[src/rtl/score_keeper.sv]
`default_nettype none
// ============================================================================
// Module      : score_keeper
// Description : Converts goal-line levels into saturating per-player scores
//               and sequences each rally through serve / play / scored /
//               game-over. Scoring freezes once the winner code reports a
//               decided game; new_game or reset restarts the match.
// Revision    : 1.0 - initial release
// ============================================================================
module score_keeper #(
  parameter int HOLD_CYCLES = 50000000,
  parameter int MAX_SCORE   = 9
) (
  input  logic       clk,
  input  logic       reset,
  input  logic       goal_p1,
  input  logic       goal_p2,
  input  logic       serve_btn,
  input  logic       new_game,
  input  logic [1:0] winner,
  output logic [3:0] p1s,
  output logic [3:0] p2s,
  output logic       serve_side,
  output logic       ball_en,
  output logic       point_flag,
  output logic       game_over
);

  typedef enum logic [1:0] {
    S_SERVE     = 2'd0,
    S_PLAY      = 2'd1,
    S_SCORED    = 2'd2,
    S_GAME_OVER = 2'd3
  } state_t;

  // Counter is sized for the largest legal hold (2^26-1 cycles).
  localparam logic [25:0] c_hold_last = 26'(HOLD_CYCLES - 1);
  localparam logic [3:0]  c_max_score = 4'(MAX_SCORE);

  state_t      r_state;
  logic [25:0] r_hold;
  logic        r_goal1_q;
  logic        r_goal2_q;

  state_t      w_state_nxt;
  logic [25:0] w_hold_nxt;
  logic [3:0]  w_p1s_nxt;
  logic [3:0]  w_p2s_nxt;
  logic        w_serve_nxt;
  logic        w_point_nxt;
  logic        w_g1_rise;
  logic        w_g2_rise;
  logic        w_win_decided;

  // Goals are levels; only the first cycle of a level counts as a goal.
  assign w_g1_rise     = goal_p1 & ~r_goal1_q;
  assign w_g2_rise     = goal_p2 & ~r_goal2_q;
  assign w_win_decided = (winner == 2'b10) || (winner == 2'b11);

  // Next-state and next-output decode; new_game overrides all rally activity.
  always_comb begin
    w_state_nxt = r_state;
    w_hold_nxt  = r_hold;
    w_p1s_nxt   = p1s;
    w_p2s_nxt   = p2s;
    w_serve_nxt = serve_side;
    w_point_nxt = 1'b0;

    if (new_game) begin
      w_state_nxt = S_SERVE;
      w_hold_nxt  = '0;
      w_p1s_nxt   = '0;
      w_p2s_nxt   = '0;
      w_serve_nxt = 1'b0;
    end else begin
      case (r_state)
        S_SERVE: begin
          if (serve_btn) w_state_nxt = S_PLAY;
        end
        S_PLAY: begin
          // A simultaneous rise on both goals is ambiguous and credits nobody.
          if (w_g1_rise ^ w_g2_rise) begin
            if (w_g1_rise) begin
              if (p1s < c_max_score) w_p1s_nxt = p1s + 4'd1;
              w_serve_nxt = 1'b1;
            end else begin
              if (p2s < c_max_score) w_p2s_nxt = p2s + 4'd1;
              w_serve_nxt = 1'b0;
            end
            w_point_nxt = 1'b1;
            w_state_nxt = S_SCORED;
            w_hold_nxt  = '0;
          end
        end
        S_SCORED: begin
          // The winner code is read only at the end of the hold, by which
          // time it reflects the freshly credited point.
          if (r_hold == c_hold_last) begin
            w_state_nxt = w_win_decided ? S_GAME_OVER : S_SERVE;
            w_hold_nxt  = '0;
          end else begin
            w_hold_nxt = r_hold + 26'd1;
          end
        end
        S_GAME_OVER: begin
          w_state_nxt = S_GAME_OVER;
        end
        default: begin
          w_state_nxt = S_SERVE;
        end
      endcase
    end
  end

  // State, counters and registered outputs; goal history follows the inputs
  // every cycle and is forced high in reset so held goals are not counted.
  always_ff @(posedge clk) begin
    if (!reset) begin
      r_state    <= S_SERVE;
      r_hold     <= '0;
      r_goal1_q  <= 1'b1;
      r_goal2_q  <= 1'b1;
      p1s        <= '0;
      p2s        <= '0;
      serve_side <= 1'b0;
      ball_en    <= 1'b0;
      point_flag <= 1'b0;
      game_over  <= 1'b0;
    end else begin
      r_state    <= w_state_nxt;
      r_hold     <= w_hold_nxt;
      r_goal1_q  <= goal_p1;
      r_goal2_q  <= goal_p2;
      p1s        <= w_p1s_nxt;
      p2s        <= w_p2s_nxt;
      serve_side <= w_serve_nxt;
      ball_en    <= (w_state_nxt == S_PLAY);
      point_flag <= w_point_nxt;
      game_over  <= (w_state_nxt == S_GAME_OVER);
    end
  end

endmodule
`default_nettype wire

[config.mk]
export PLATFORM = ihp-sg13g2
export DESIGN_NAME = score_keeper
export DESIGN_NICKNAME = d
export VERILOG_FILES = /design/src/rtl/score_keeper.sv
export SDC_FILE = /design/constraint.sdc
export NUM_CORES = 1
export LEC_CHECK = 0
export BUFFER_PORTS_ARGS = -buffer_cell sg13g2_buf_2
export CORE_MARGIN = 20
export CORE_UTILIZATION = 54
export DETAILED_ROUTE_END_ITERATION = 10
export PLACE_DENSITY = 0.76
export SLEW_MARGIN = 10
export SYNTH_ARGS = -nofsm -noshare
export SYNTH_HDL_FRONTEND = slang
export SYNTH_SLANG_ARGS = --single-unit
[constraint.sdc]
create_clock -name clk -period 1.25 [get_ports clk]
set_input_delay 0.25 -clock clk [delete_from_list [all_inputs] [get_ports clk]]
set_output_delay 0.25 -clock clk [all_outputs]
set_load 0.02 [all_outputs]
==> results.md, run 1 <==
- Status: complete, no violations
- CTS tree: built
- # fillers: 372
- Arrival time at the worst endpoint: 1.29 ns
- Worst setup SP type: register
- DR WL/cell: 20.05 microns
- Share of cells above drive strength 1: 0.1463
- First-pass GRT wire length: 12400 microns
- Reg2reg path depth: 6
- Detail Placement HPWL: 5803 microns
- Final setup violating endpoints: 0
- TritonCTS Sinks: 42
- Longest Clk Path Bufs: 2
- Worst-path maximum fanout: 5
- Global route overflow: 0
- Hold WS: 0.1709 ns
- Die area: 0.01663 sq mm
- Yosys Warn Count: 1
- I/O Pins: 20
- Root buffer cell: buf_4
- Most common cell after layout, fill and taps aside: tiehi
- Fin cells: 376
- Largest net degree at the start of global routing: 9
- Syn avg cell area: 15.77 sq um
- Drt drc: 0
- Metal3 WL post-DR: 3010 microns
- Worst hold path depth: 2
- RSZ-0062 raised after global routing: true
- Final Hold Fails: 0
- Max incr delay on CP: 0.22 ns
- DR WL Metal4: 231 microns
- First-pass detailed-route iteration total: 4
- Routed vias: 2177
- Via density: 5.790
- CORE AREA: 0.007385 sq mm
- Area grow syn2layout: 20.84%
- Iteration-0 DRC Markers: 115
- TritonCTS buffer count: 9
- Top-area cell type share of the netlist area: 0.4814
- Metal2 Routed Length: 4296 microns
- Num rows: 22
- Slew Viols, Final: 0
- Gate Count Post-Synth: 271
- H-tree lvl count: 3
- Max VDD drop: 5.604 mV
- CP max-delay cell: dfrbpq_1
- Worst r2r src: r_hold[7]
- HP Class: in2reg
- Max-fanout violation count: 0
- Hold Path Origin: reset
- Seq/Total Area, Yosys: 0.4814
- Die Height: 129.0 microns
- Post-Syn Area: 0.004275 sq mm
- Worst skew pair latency: 0.23 ns
- CP endpoint kind: register
- Final antenna-violating net count: 0
- CTS clk-pin slew, worst paths: 0.05 ns
- Antenna violations before repair: 0
- Hold path endpoint: r_goal1_q
- CTS Hold Bufs: 0
- Crit path from: r_hold[7]
- Worst-path cell chain: nand4_1, buf_2, or3_2, or4_1, nor3_2, nand3b_1
- Die W: 129.0 microns
- Leakage: 0.1574 uW
- Synth area leaders: dfrbpq_1, a21oi_1, nand4_1
- Clock skew: 0.006083 ns
- Most frequent cells in the layout: tiehi, dfrbpq_1, a21oi_1, buf_1, buf_2
- Fmax: 0.8446 GHz
- Post-layout util: 0.6995
- Total GRT Usage: 0.06573
- Worst reg2reg setup slack: 0.07 ns
- R2r endpoint: r_hold[25]
- Max_slew headroom: 0.9031
- Nets: 380
- RePlAce Congestion: 0.4734
- Worst-Margin Slew: 0.2429 ns
- Tap cells: 0
- Placed Cells incl. Taps: 358
- Netlist cell types: 32
- Initial Util: 0.5789
- Vias in the first global route: 2155
- Top cell type by total area after synthesis: dfrbpq_1
- PortBufs: 18
- Diodes inserted: 0
- Max_cap viols: 0
- Routed WL: 7538 microns
- CP Class: reg2reg
- Critical Path RT: 1.36 ns
- Post-route minimum period: 1.184 ns
- Pwr dens: 481.7 mW/mm^2
- Period Utilization, post-route: 0.9472
- Seq cells post-synth: 42
==> registers in the layout, summed over array words and instances, names as in the netlist <==
signal / count
p1s: 4
r_goal1_q: 1
serve_side: 1
r_hold: 26
ball_en: 1
r_goal2_q: 1
p2s: 4
point_flag: 1
game_over: 1
r_state: 2
==> stage by stage <==
step	setup WS [ns]	TNS (ns)	cell area, sq um	power (uW)
2_1_floorplan	0.07142	0	4572	1894
4_1_cts	0.02076	0	5109	2503
3_5_place_dp	0.0007987	0	4946	1918
6_report	0.06603	0	5166	2488
5_1_grt	-0.03632	-0.1083	5166	2559
3_3_place_gp	0.03296	0	4946	1917
==> cell usage after synthesis <==
library cell  count
and3_1            5
and2_1            9
a21oi_1          29
and4_1            3
inv_1            13
or4_1             2
nand3_1          21
or2_1             1
nor2b_1           5
nor3_1           11
or3_2             2
xnor2_1           5
nor4_1            2
buf_2             4
a22oi_1           8
o21ai_1          16
nor4_2            1
dfrbpq_1         42
nand3b_1         10
a21oi_2           3
nand4_1          20
a221oi_1          1
nand2_1           6
nand2b_1         10
buf_1             5
or3_1             2
nor3_2            3
buf_4             2
nor2b_2           1
nor2_1           27
xor2_1            1
tiehi             1
==> what timing repair did <==
action	4_1_cts	5_1_grt
setup buffers	0	3
hold endpoints to repair	0	0
setup endpoints to repair	0	18
resized for setup	0	9
==> layout make-up <==
| cell class | instances | area [sq um] | share of cell area |
|---|---|---|---|
| clock buffer | 9 | 130.6 | 0.02529 |
| clock inverter | 6 | 32.66 | 0.006322 |
| inverter | 13 | 70.76 | 0.01370 |
| multi-input combinational | 204 | 2047 | 0.3962 |
| sequential | 42 | 2063 | 0.3994 |
| tie | 42 | 304.8 | 0.05901 |
| timing repair buffer | 60 | 517.1 | 0.1001 |
==> cell families after synthesis <==
kind of cell / Yosys count / synth area share
xor+xnor: 6 / 0.02037
compound gates: 57 / 0.1294
flops: 42 / 0.4814
other cells: 1 / 0.001698
simple gates: 141 / 0.3268
buf+inv: 24 / 0.04033
==> worst max path at each step <==
stage	to
final	r_hold[25]
after global routing	game_over
after CTS	game_over
after detailed placement	r_hold[11]
after global placement	r_hold[21]
after floorplan	r_hold[21]
==> layer usage <==
| metal | global-route usage | up-vias | share of wire |
|---|---|---|---|
| Metal5 | 0 | - | 0 |
| Metal4 | 0 | 0 | 0.031 |
| Metal3 | 0.09758 | 39 | 0.40 |
| Metal2 | 0.1745 | 962 | 0.57 |
| Metal1 | - | 1176 | - |
==> worst max-delay path: cells and delay by family (launching register included) <==
family,cells,cell delay [ns]
buffers and inverters,1,0.13
and+or+nand+nor,5,0.72
DFF,1,0.22
==> power by group <==
part           internal, uW  switching (uW)
Sequential             1820            3.33
Clock                   279             312
Combinational          25.7            52.7
Total                  2120             368
No activity file was read; power rests on OpenSTA's default activity.
==> run 2: changes to the inputs <==
==> constraint.sdc (replaced) <==
create_clock -name clk -period 1.01 [get_ports clk]
set_input_delay 0.202 -clock clk [delete_from_list [all_inputs] [get_ports clk]]
set_output_delay 0.202 -clock clk [all_outputs]
set_load 0.02 [all_outputs]
==> results.md, run 2 (synthesis results as in run 1) <==
- First-pass GRT wire length: 13820 microns (+11%)
- Top reg by flops: r_hold
- Period Utilization, post-route: 1.170 (+0.2224)
- Detail Placement HPWL: 6569 microns (+13%)
- Crit path buf inv count: 2 (+1)
- Post-layout util: 0.8049 (+0.1054)
- Tap cells: 0 (unchanged)
- # fillers: 312 (-16%)
- Max reg flops: 26 (unchanged)
- CTS clk-pin slew, worst paths: 0.05 ns (about the same)
- R2r endpoint: r_hold[17]
- Via density: 5.655 (-2.3%)
- Largest registers: r_hold (26), p1s (4), p2s (4)
- Status: finished, violations left
- Critical Path RT: 1.12 ns (-0.24 ns)
- Reg2reg path depth: 7 (+1)
- DR WL/cell: 20.88 microns (+4.1%)
- Global route overflow: 0 (unchanged)
- H-tree lvl count: 3 (unchanged)
- Max-fanout violation count: 0 (unchanged)
- PortBufs: 18 (unchanged)
- Fmax: 0.8466 GHz (+0.23%)
- Num rows: 22 (unchanged)
- Leakage: 0.1256 uW (-20%)
- Slew Viols, Final: 0 (unchanged)
- Max VDD drop: 5.834 mV (+4.1%)
- Routed WL: 9145 microns (+21%)
- Die area: 0.01663 sq mm (unchanged)
- Root buffer cell: buf_4
- RePlAce Congestion: 0.4828 (+2.0%)
- Top delay family on crit path: simple AND/OR/NAND/NOR gates
- TritonCTS Sinks: 42 (unchanged)
- Most common cell after layout, fill and taps aside: buf_1
- Worst-Margin Slew: 0.1969 ns (-0.04595 ns)
- Pwr Total: 3136 uW (+26%)
- CORE AREA: 0.007385 sq mm (unchanged)
- Post-route minimum period: 1.181 ns (-0.002716 ns)
- Metal3 WL post-DR: 3303 microns (+9.7%)
- Die W: 129.0 microns (unchanged)
- Hold Path Origin: goal_p1
- Diodes inserted: 0 (unchanged)
- Nets: 441 (+16%)
- Worst hold path depth: 2 (unchanged)
- Largest net degree at the start of global routing: 9 (unchanged)
- Worst setup SP type: register
- Int Pwr: 2659 uW (+25%)
- DR WL Metal4: 453 microns (+96%)
- Worst reg2reg setup slack: -0.17 ns (-0.24 ns)
- HP Class: in2reg
- CP Class: reg2reg
- TritonCTS buffer count: 9 (unchanged)
- Failing checks: negative setup slack
- Clock Power Share: 0.240 (+0.003)
- Clock skew: 0.006850 ns (+0.0007661 ns)
- Drt drc: 0 (unchanged)
- Worst-path cell chain: and2_1, nand4_1, buf_1, or4_1, buf_8, a22oi_1, o21ai_1
- CP max-delay cell: or4_1
- Antenna violations before repair: 0 (unchanged)
- Combinational share of power: 0.042 (+0.010)
- Max_cap viols: 0 (unchanged)
- Iteration-0 DRC Markers: 178 (+55%)
- Hold path endpoint: r_goal1_q
- Final Hold Fails: 0 (unchanged)
- Arrival time at the worst endpoint: 1.29 ns (about the same)
- I/O Pins: 20 (unchanged)
- Metal2 Routed Length: 5388 microns (+25%)
- Worst skew pair latency: 0.23 ns (about the same)
- Pwr dens: 527.5 mW/mm^2 (+9.5%)
- Max incr delay on CP: 0.25 ns (+0.03 ns)
- Sw Ratio: 0.1521 (+0.004319)
- Routed vias: 2477 (+14%)
- CTS Hold Bufs: 0 (unchanged)
- Fin worst setup slack: -0.1713 ns (-0.2373 ns)
- Initial Util: 0.5789 (unchanged)
- Longest Clk Path Bufs: 2 (unchanged)
- Share of cells above drive strength 1: 0.2443 (+0.09802)
- Register share of total power: 0.719 (-0.012)
- Final setup violating endpoints: 29 (+29)
- CTS tree: built
- Die Height: 129.0 microns (unchanged)
- CP Depth: 7 (+1)
- Area grow syn2layout: 39.05%
- Worst-path maximum fanout: 8 (+3)
- RSZ-0062 raised after global routing: true
- Vias in the first global route: 2309 (+7.1%)
- Sw Pwr: 476.8 uW (+30%)
- Worst r2r src: r_hold[21]
- Max_slew headroom: 0.9215 (+0.01832)
- CP endpoint kind: register
- First-pass detailed-route iteration total: 4 (unchanged)
- Total GRT Usage: 0.07453 (+0.008801)
- Most frequent cells in the layout: buf_1, tiehi, buf_2
- Final antenna-violating net count: 0 (unchanged)
==> run 2: changes by cell type in the layout (fill, tap and decap cells not counted), moves of 4 or more <==
| cell | before | now |
|---|---|---|
| buf_2 | 28 | 36 |
| dfrbpq_2 | 3 | 15 |
| nor3_1 | 10 | 6 |
| a21oi_2 | 3 | 9 |
| nor2_1 | 27 | 22 |
| a21oi_1 | 29 | 23 |
| nor3_2 | 4 | 8 |
| dfrbpq_1 | 39 | 27 |
| buf_1 | 29 | 71 |
| buf_8 | 1 | 11 |
| nor2_2 | 0 | 5 |
==> run 2: what timing repair did <==
item,4_1_cts,5_1_grt
setup endpoints to repair,34,37
gates resized for setup,26,28
setup buffers,6,10
pin swaps,25,29
==> run 2: how the worst max path moves through the flow <==
stage / start / endpoint
detailed placement: r_hold[2] / game_over
global placement: r_hold[5] / game_over
global route: r_hold[22] / r_hold[17]
CTS: r_hold[0] / r_hold[12]
finish: r_hold[21] / r_hold[17]
floorplan: r_hold[0] / r_hold[25]
==> run 2: worst register-to-register path, stage delays in order (launching register included) <==
cell      delay, ns
dfrbpq_1       0.18
and2_1         0.10
nand4_1        0.15
buf_1          0.11
or4_1          0.25
buf_8          0.11
a22oi_1        0.10
o21ai_1        0.08
==> run 2: power by group through the flow <==
stage                     sequential [uW]  clock [uW]  combinational [uW]
after floorplan                      2280           0                67.2
after global placement               2280           0                 103
after detailed placement             2280           0                 106
after CTS                            2250         769                 114
after global routing                 2250         835                 143
final                                2250         752                 131
==> run 2: cell type report <==
| class | count | area, sq um | share of cell area |
|---|---|---|---|
| timing repair buffer | 121 | 1152 | 0.1938 |
| clock inverter | 6 | 32.66 | 0.005495 |
| sequential | 42 | 2085 | 0.3507 |
| multi-input combinational | 204 | 2161 | 0.3636 |
| tie | 42 | 304.8 | 0.05128 |
| clock buffer | 10 | 137.9 | 0.02320 |
| inverter | 13 | 70.76 | 0.01190 |
==> run 2: per-layer routing <==
| layer | track usage | share of wire | vias to the layer above |
|---|---|---|---|
| Metal4 | 0 | 0.050 | 0 |
| Metal2 | 0.2103 | 0.59 | 1094 |
| Metal1 | - | - | 1305 |
| Metal3 | 0.1011 | 0.36 | 78 |
| Metal5 | 0 | 0 | - |
==> run 2: through the flow <==
step                hold WS, ns  cells  TNS, ns  instance area, sq um  worst slack [ns]
floorplan                0.2753    312   -1.450                  4641           -0.1059
global placement         0.2964    409   -2.631                  5411           -0.1821
detailed placement       0.2975    409   -3.908                  5411           -0.2056
CTS                      0.1341    431   -2.102                  5753           -0.1195
global route             0.1212    438   -5.303                  5944           -0.2831
finish                   0.1479    438   -2.477                  5944           -0.1713
==> run 3: changes to the inputs <==
--- a/config.mk
+++ b/config.mk
@@ -5,11 +5,12 @@
 export SDC_FILE = /design/constraint.sdc
 export NUM_CORES = 1
 export LEC_CHECK = 0
-export BUFFER_PORTS_ARGS = -buffer_cell sg13g2_buf_2
+export CORE_ASPECT_RATIO = 1.25
 export CORE_MARGIN = 20
-export CORE_UTILIZATION = 54
+export CORE_UTILIZATION = 56
 export DETAILED_ROUTE_END_ITERATION = 10
-export PLACE_DENSITY = 0.76
+export DONT_BUFFER_PORTS = 1
+export PLACE_DENSITY = 0.75
 export SLEW_MARGIN = 10
 export SYNTH_ARGS = -nofsm -noshare
 export SYNTH_HDL_FRONTEND = slang
==> results.md, run 3 (synthesis results as in run 1) <==
- TritonCTS buffer count: 9 (unchanged)
- Sw Ratio: 0.1519 (about the same)
- RSZ-0062 raised after global routing: true
- Routed vias: 2467 (-0.40%)
- Die Height: 137.7 microns (+6.8%)
- Largest registers: r_hold (26), p1s (4), p2s (4)
- Nets: 428 (-2.9%)
- Worst setup SP type: register
- Register share of total power: 0.724 (+0.005)
- Most common cell after layout, fill and taps aside: buf_1
- Final Hold Fails: 0 (unchanged)
- Drt drc: 0 (unchanged)
- Initial Util: 0.5817 (+0.002859)
- Worst reg2reg setup slack: -0.16 ns (about the same)
- CTS tree: built
- Die area: 0.01627 sq mm (-2.2%)
- Critical Path RT: 1.12 ns (about the same)
- Max_slew headroom: 0.9236 (+0.002093)
- Tap cells: 0 (unchanged)
- Worst-Margin Slew: 0.1917 ns (-0.005247 ns)
- Area grow syn2layout: 34.17%
- Slew Viols, Final: 0 (unchanged)
- RePlAce Congestion: 0.4774 (-1.1%)
- Top reg by flops: r_hold
- Clock skew: 0.01013 ns (+0.003280 ns)
- Max-fanout violation count: 0 (unchanged)
- H-tree lvl count: 3 (unchanged)
- Status: finished, violations left
- Sw Pwr: 473.4 uW (-0.72%)
- Worst-path cell chain: and3_1, nand4_1, buf_2, or4_1, buf_4, a22oi_1, o21ai_1
- Longest Clk Path Bufs: 2 (unchanged)
- Max incr delay on CP: 0.22 ns (-0.03 ns)
- CTS Hold Bufs: 0 (unchanged)
- I/O Pins: 20 (unchanged)
- CTS clk-pin slew, worst paths: 0.04 ns (about the same)
- CP Class: reg2reg
- Fin cells: 425 (-3.0%)
- HP Class: in2reg
- Final setup violating endpoints: 26 (-10%)
- Max reg flops: 26 (unchanged)
- Combinational share of power: 0.034 (-0.008)
- Area post-placement: 0.005238 sq mm (-3.2%)
- Diodes inserted: 0 (unchanged)
- Multi-input gate area: 0.002148 sq mm (-0.59%)
- Max VDD drop: 14.91 mV (+160%)
- Failing checks: negative setup slack
- CP endpoint kind: register
- Most frequent cells in the layout: buf_1, tiehi, dfrbpq_1
- Via density: 5.805 (+2.6%)
- Clock Power Share: 0.242 (+0.002)
- Routed WL: 8771 microns (-4.1%)
- PortBufs: 0 (-18)
- Vias in the first global route: 2288 (-0.91%)
- Leakage: 0.1279 uW (+1.9%)
- Die W: 118.1 microns (-8.4%)
- Post-layout util: 0.7805 (-0.02442)
- Arrival time at the worst endpoint: 1.28 ns (about the same)
- Worst-path maximum fanout: 6 (-2)
- DR WL/cell: 20.64 microns (-1.2%)
- Fmax: 0.8566 GHz (+1.2%)
- Register Area: 0.002085 sq mm (unchanged)
- Fin worst setup slack: -0.1574 ns (+0.01386 ns)
- First-pass detailed-route iteration total: 4 (unchanged)
- TritonCTS Sinks: 42 (unchanged)
- Global route overflow: 0 (unchanged)
- # fillers: 334 (+7.1%)
- Detail Placement HPWL: 6352 microns (-3.3%)
- Share of cells above drive strength 1: 0.2024 (-0.04194)
- Period Utilization, post-route: 1.156 (-0.01373)
- Post-route minimum period: 1.167 ns (-0.01387 ns)
- Int Pwr: 2643 uW (-0.60%)
- Pwr dens: 543.3 mW/mm^2 (+3.0%)
- Pwr Total: 3116 uW (-0.62%)
- Total GRT Usage: 0.07285 (-0.001677)
- First-pass GRT wire length: 13520 microns (-2.1%)
- Num rows: 25 (+14%)
- Final antenna-violating net count: 0 (unchanged)
- Antenna violations before repair: 0 (unchanged)
- CP max-delay cell: or4_1
- Max_cap viols: 0 (unchanged)
- CORE AREA: 0.007348 sq mm (-0.49%)
- Placed Cells incl. Taps: 394 (-3.7%)
- Iteration-0 DRC Markers: 192 (+7.9%)
- Design area: 0.005735 sq mm (-3.5%)
- Worst skew pair latency: 0.24 ns (about the same)
- Largest net degree at the start of global routing: 9 (unchanged)
- Root buffer cell: buf_4
## run 3: final timing paths
kind / end / startpoint / cells after the start
setup reg to reg: r_hold[17] / r_hold[2] / 7
hold reg to reg: r_hold[15] / r_hold[15] / 2
setup / recovery: r_hold[17] / r_hold[2] / 7
hold / removal: r_goal1_q / reset / 1
## run 3: repair_timing
item                       4_1_cts  5_1_grt
pin swaps                       15       26
resized for setup               15       30
setup buffers                    5       12
setup endpoints to repair       33       37
## run 3: metal layers
layer	wire length, microns	part of all wire	GRT usage	vias to the layer above
Metal1	-	-	-	1282
Metal2	5284	0.60	0.2137	1090
Metal3	2973	0.34	0.09199	95
Metal4	513	0.058	0.001154	0
Metal5	0	0	0	-
## run 3: area by class of cell
type | instances | area share
Clock buffer | 10 | 0.02404
Clock inverter | 6 | 0.005694
Inverter | 13 | 0.01234
Multi-Input combinational cell | 204 | 0.3746
Sequential cell | 42 | 0.3635
Tie cell | 42 | 0.05315
Timing Repair Buffer | 108 | 0.1667
## run 3: power groups by stage
stage	combinational (uW)	clock (uW)	sequential, uW
after floorplan	67.2	0	2280
after global placement	85.6	0	2280
after detailed placement	88.0	0	2280
after CTS	90.1	769	2250
after global routing	116	830	2250
final	106	755	2260
## run 3: critical path: cells and delay by family (launching register included)
kind	cells	cell delay, ns
AO/OA/AOI/OAI	2	0.18
buffers and inverters	2	0.23
flip-flops	1	0.20
AND/OR/NAND/NOR	3	0.44
## run 3: per-stage QoR
step                TNS [ns]  hold WS [ns]  worst slack [ns]
finish                -2.434       0.04234           -0.1574
global route          -4.503       0.02008           -0.2384
CTS                   -1.527       0.03603           -0.1092
detailed placement    -2.168        0.2804           -0.1433
global placement      -1.587        0.2772          -0.09730
floorplan             -1.450        0.2753           -0.1059
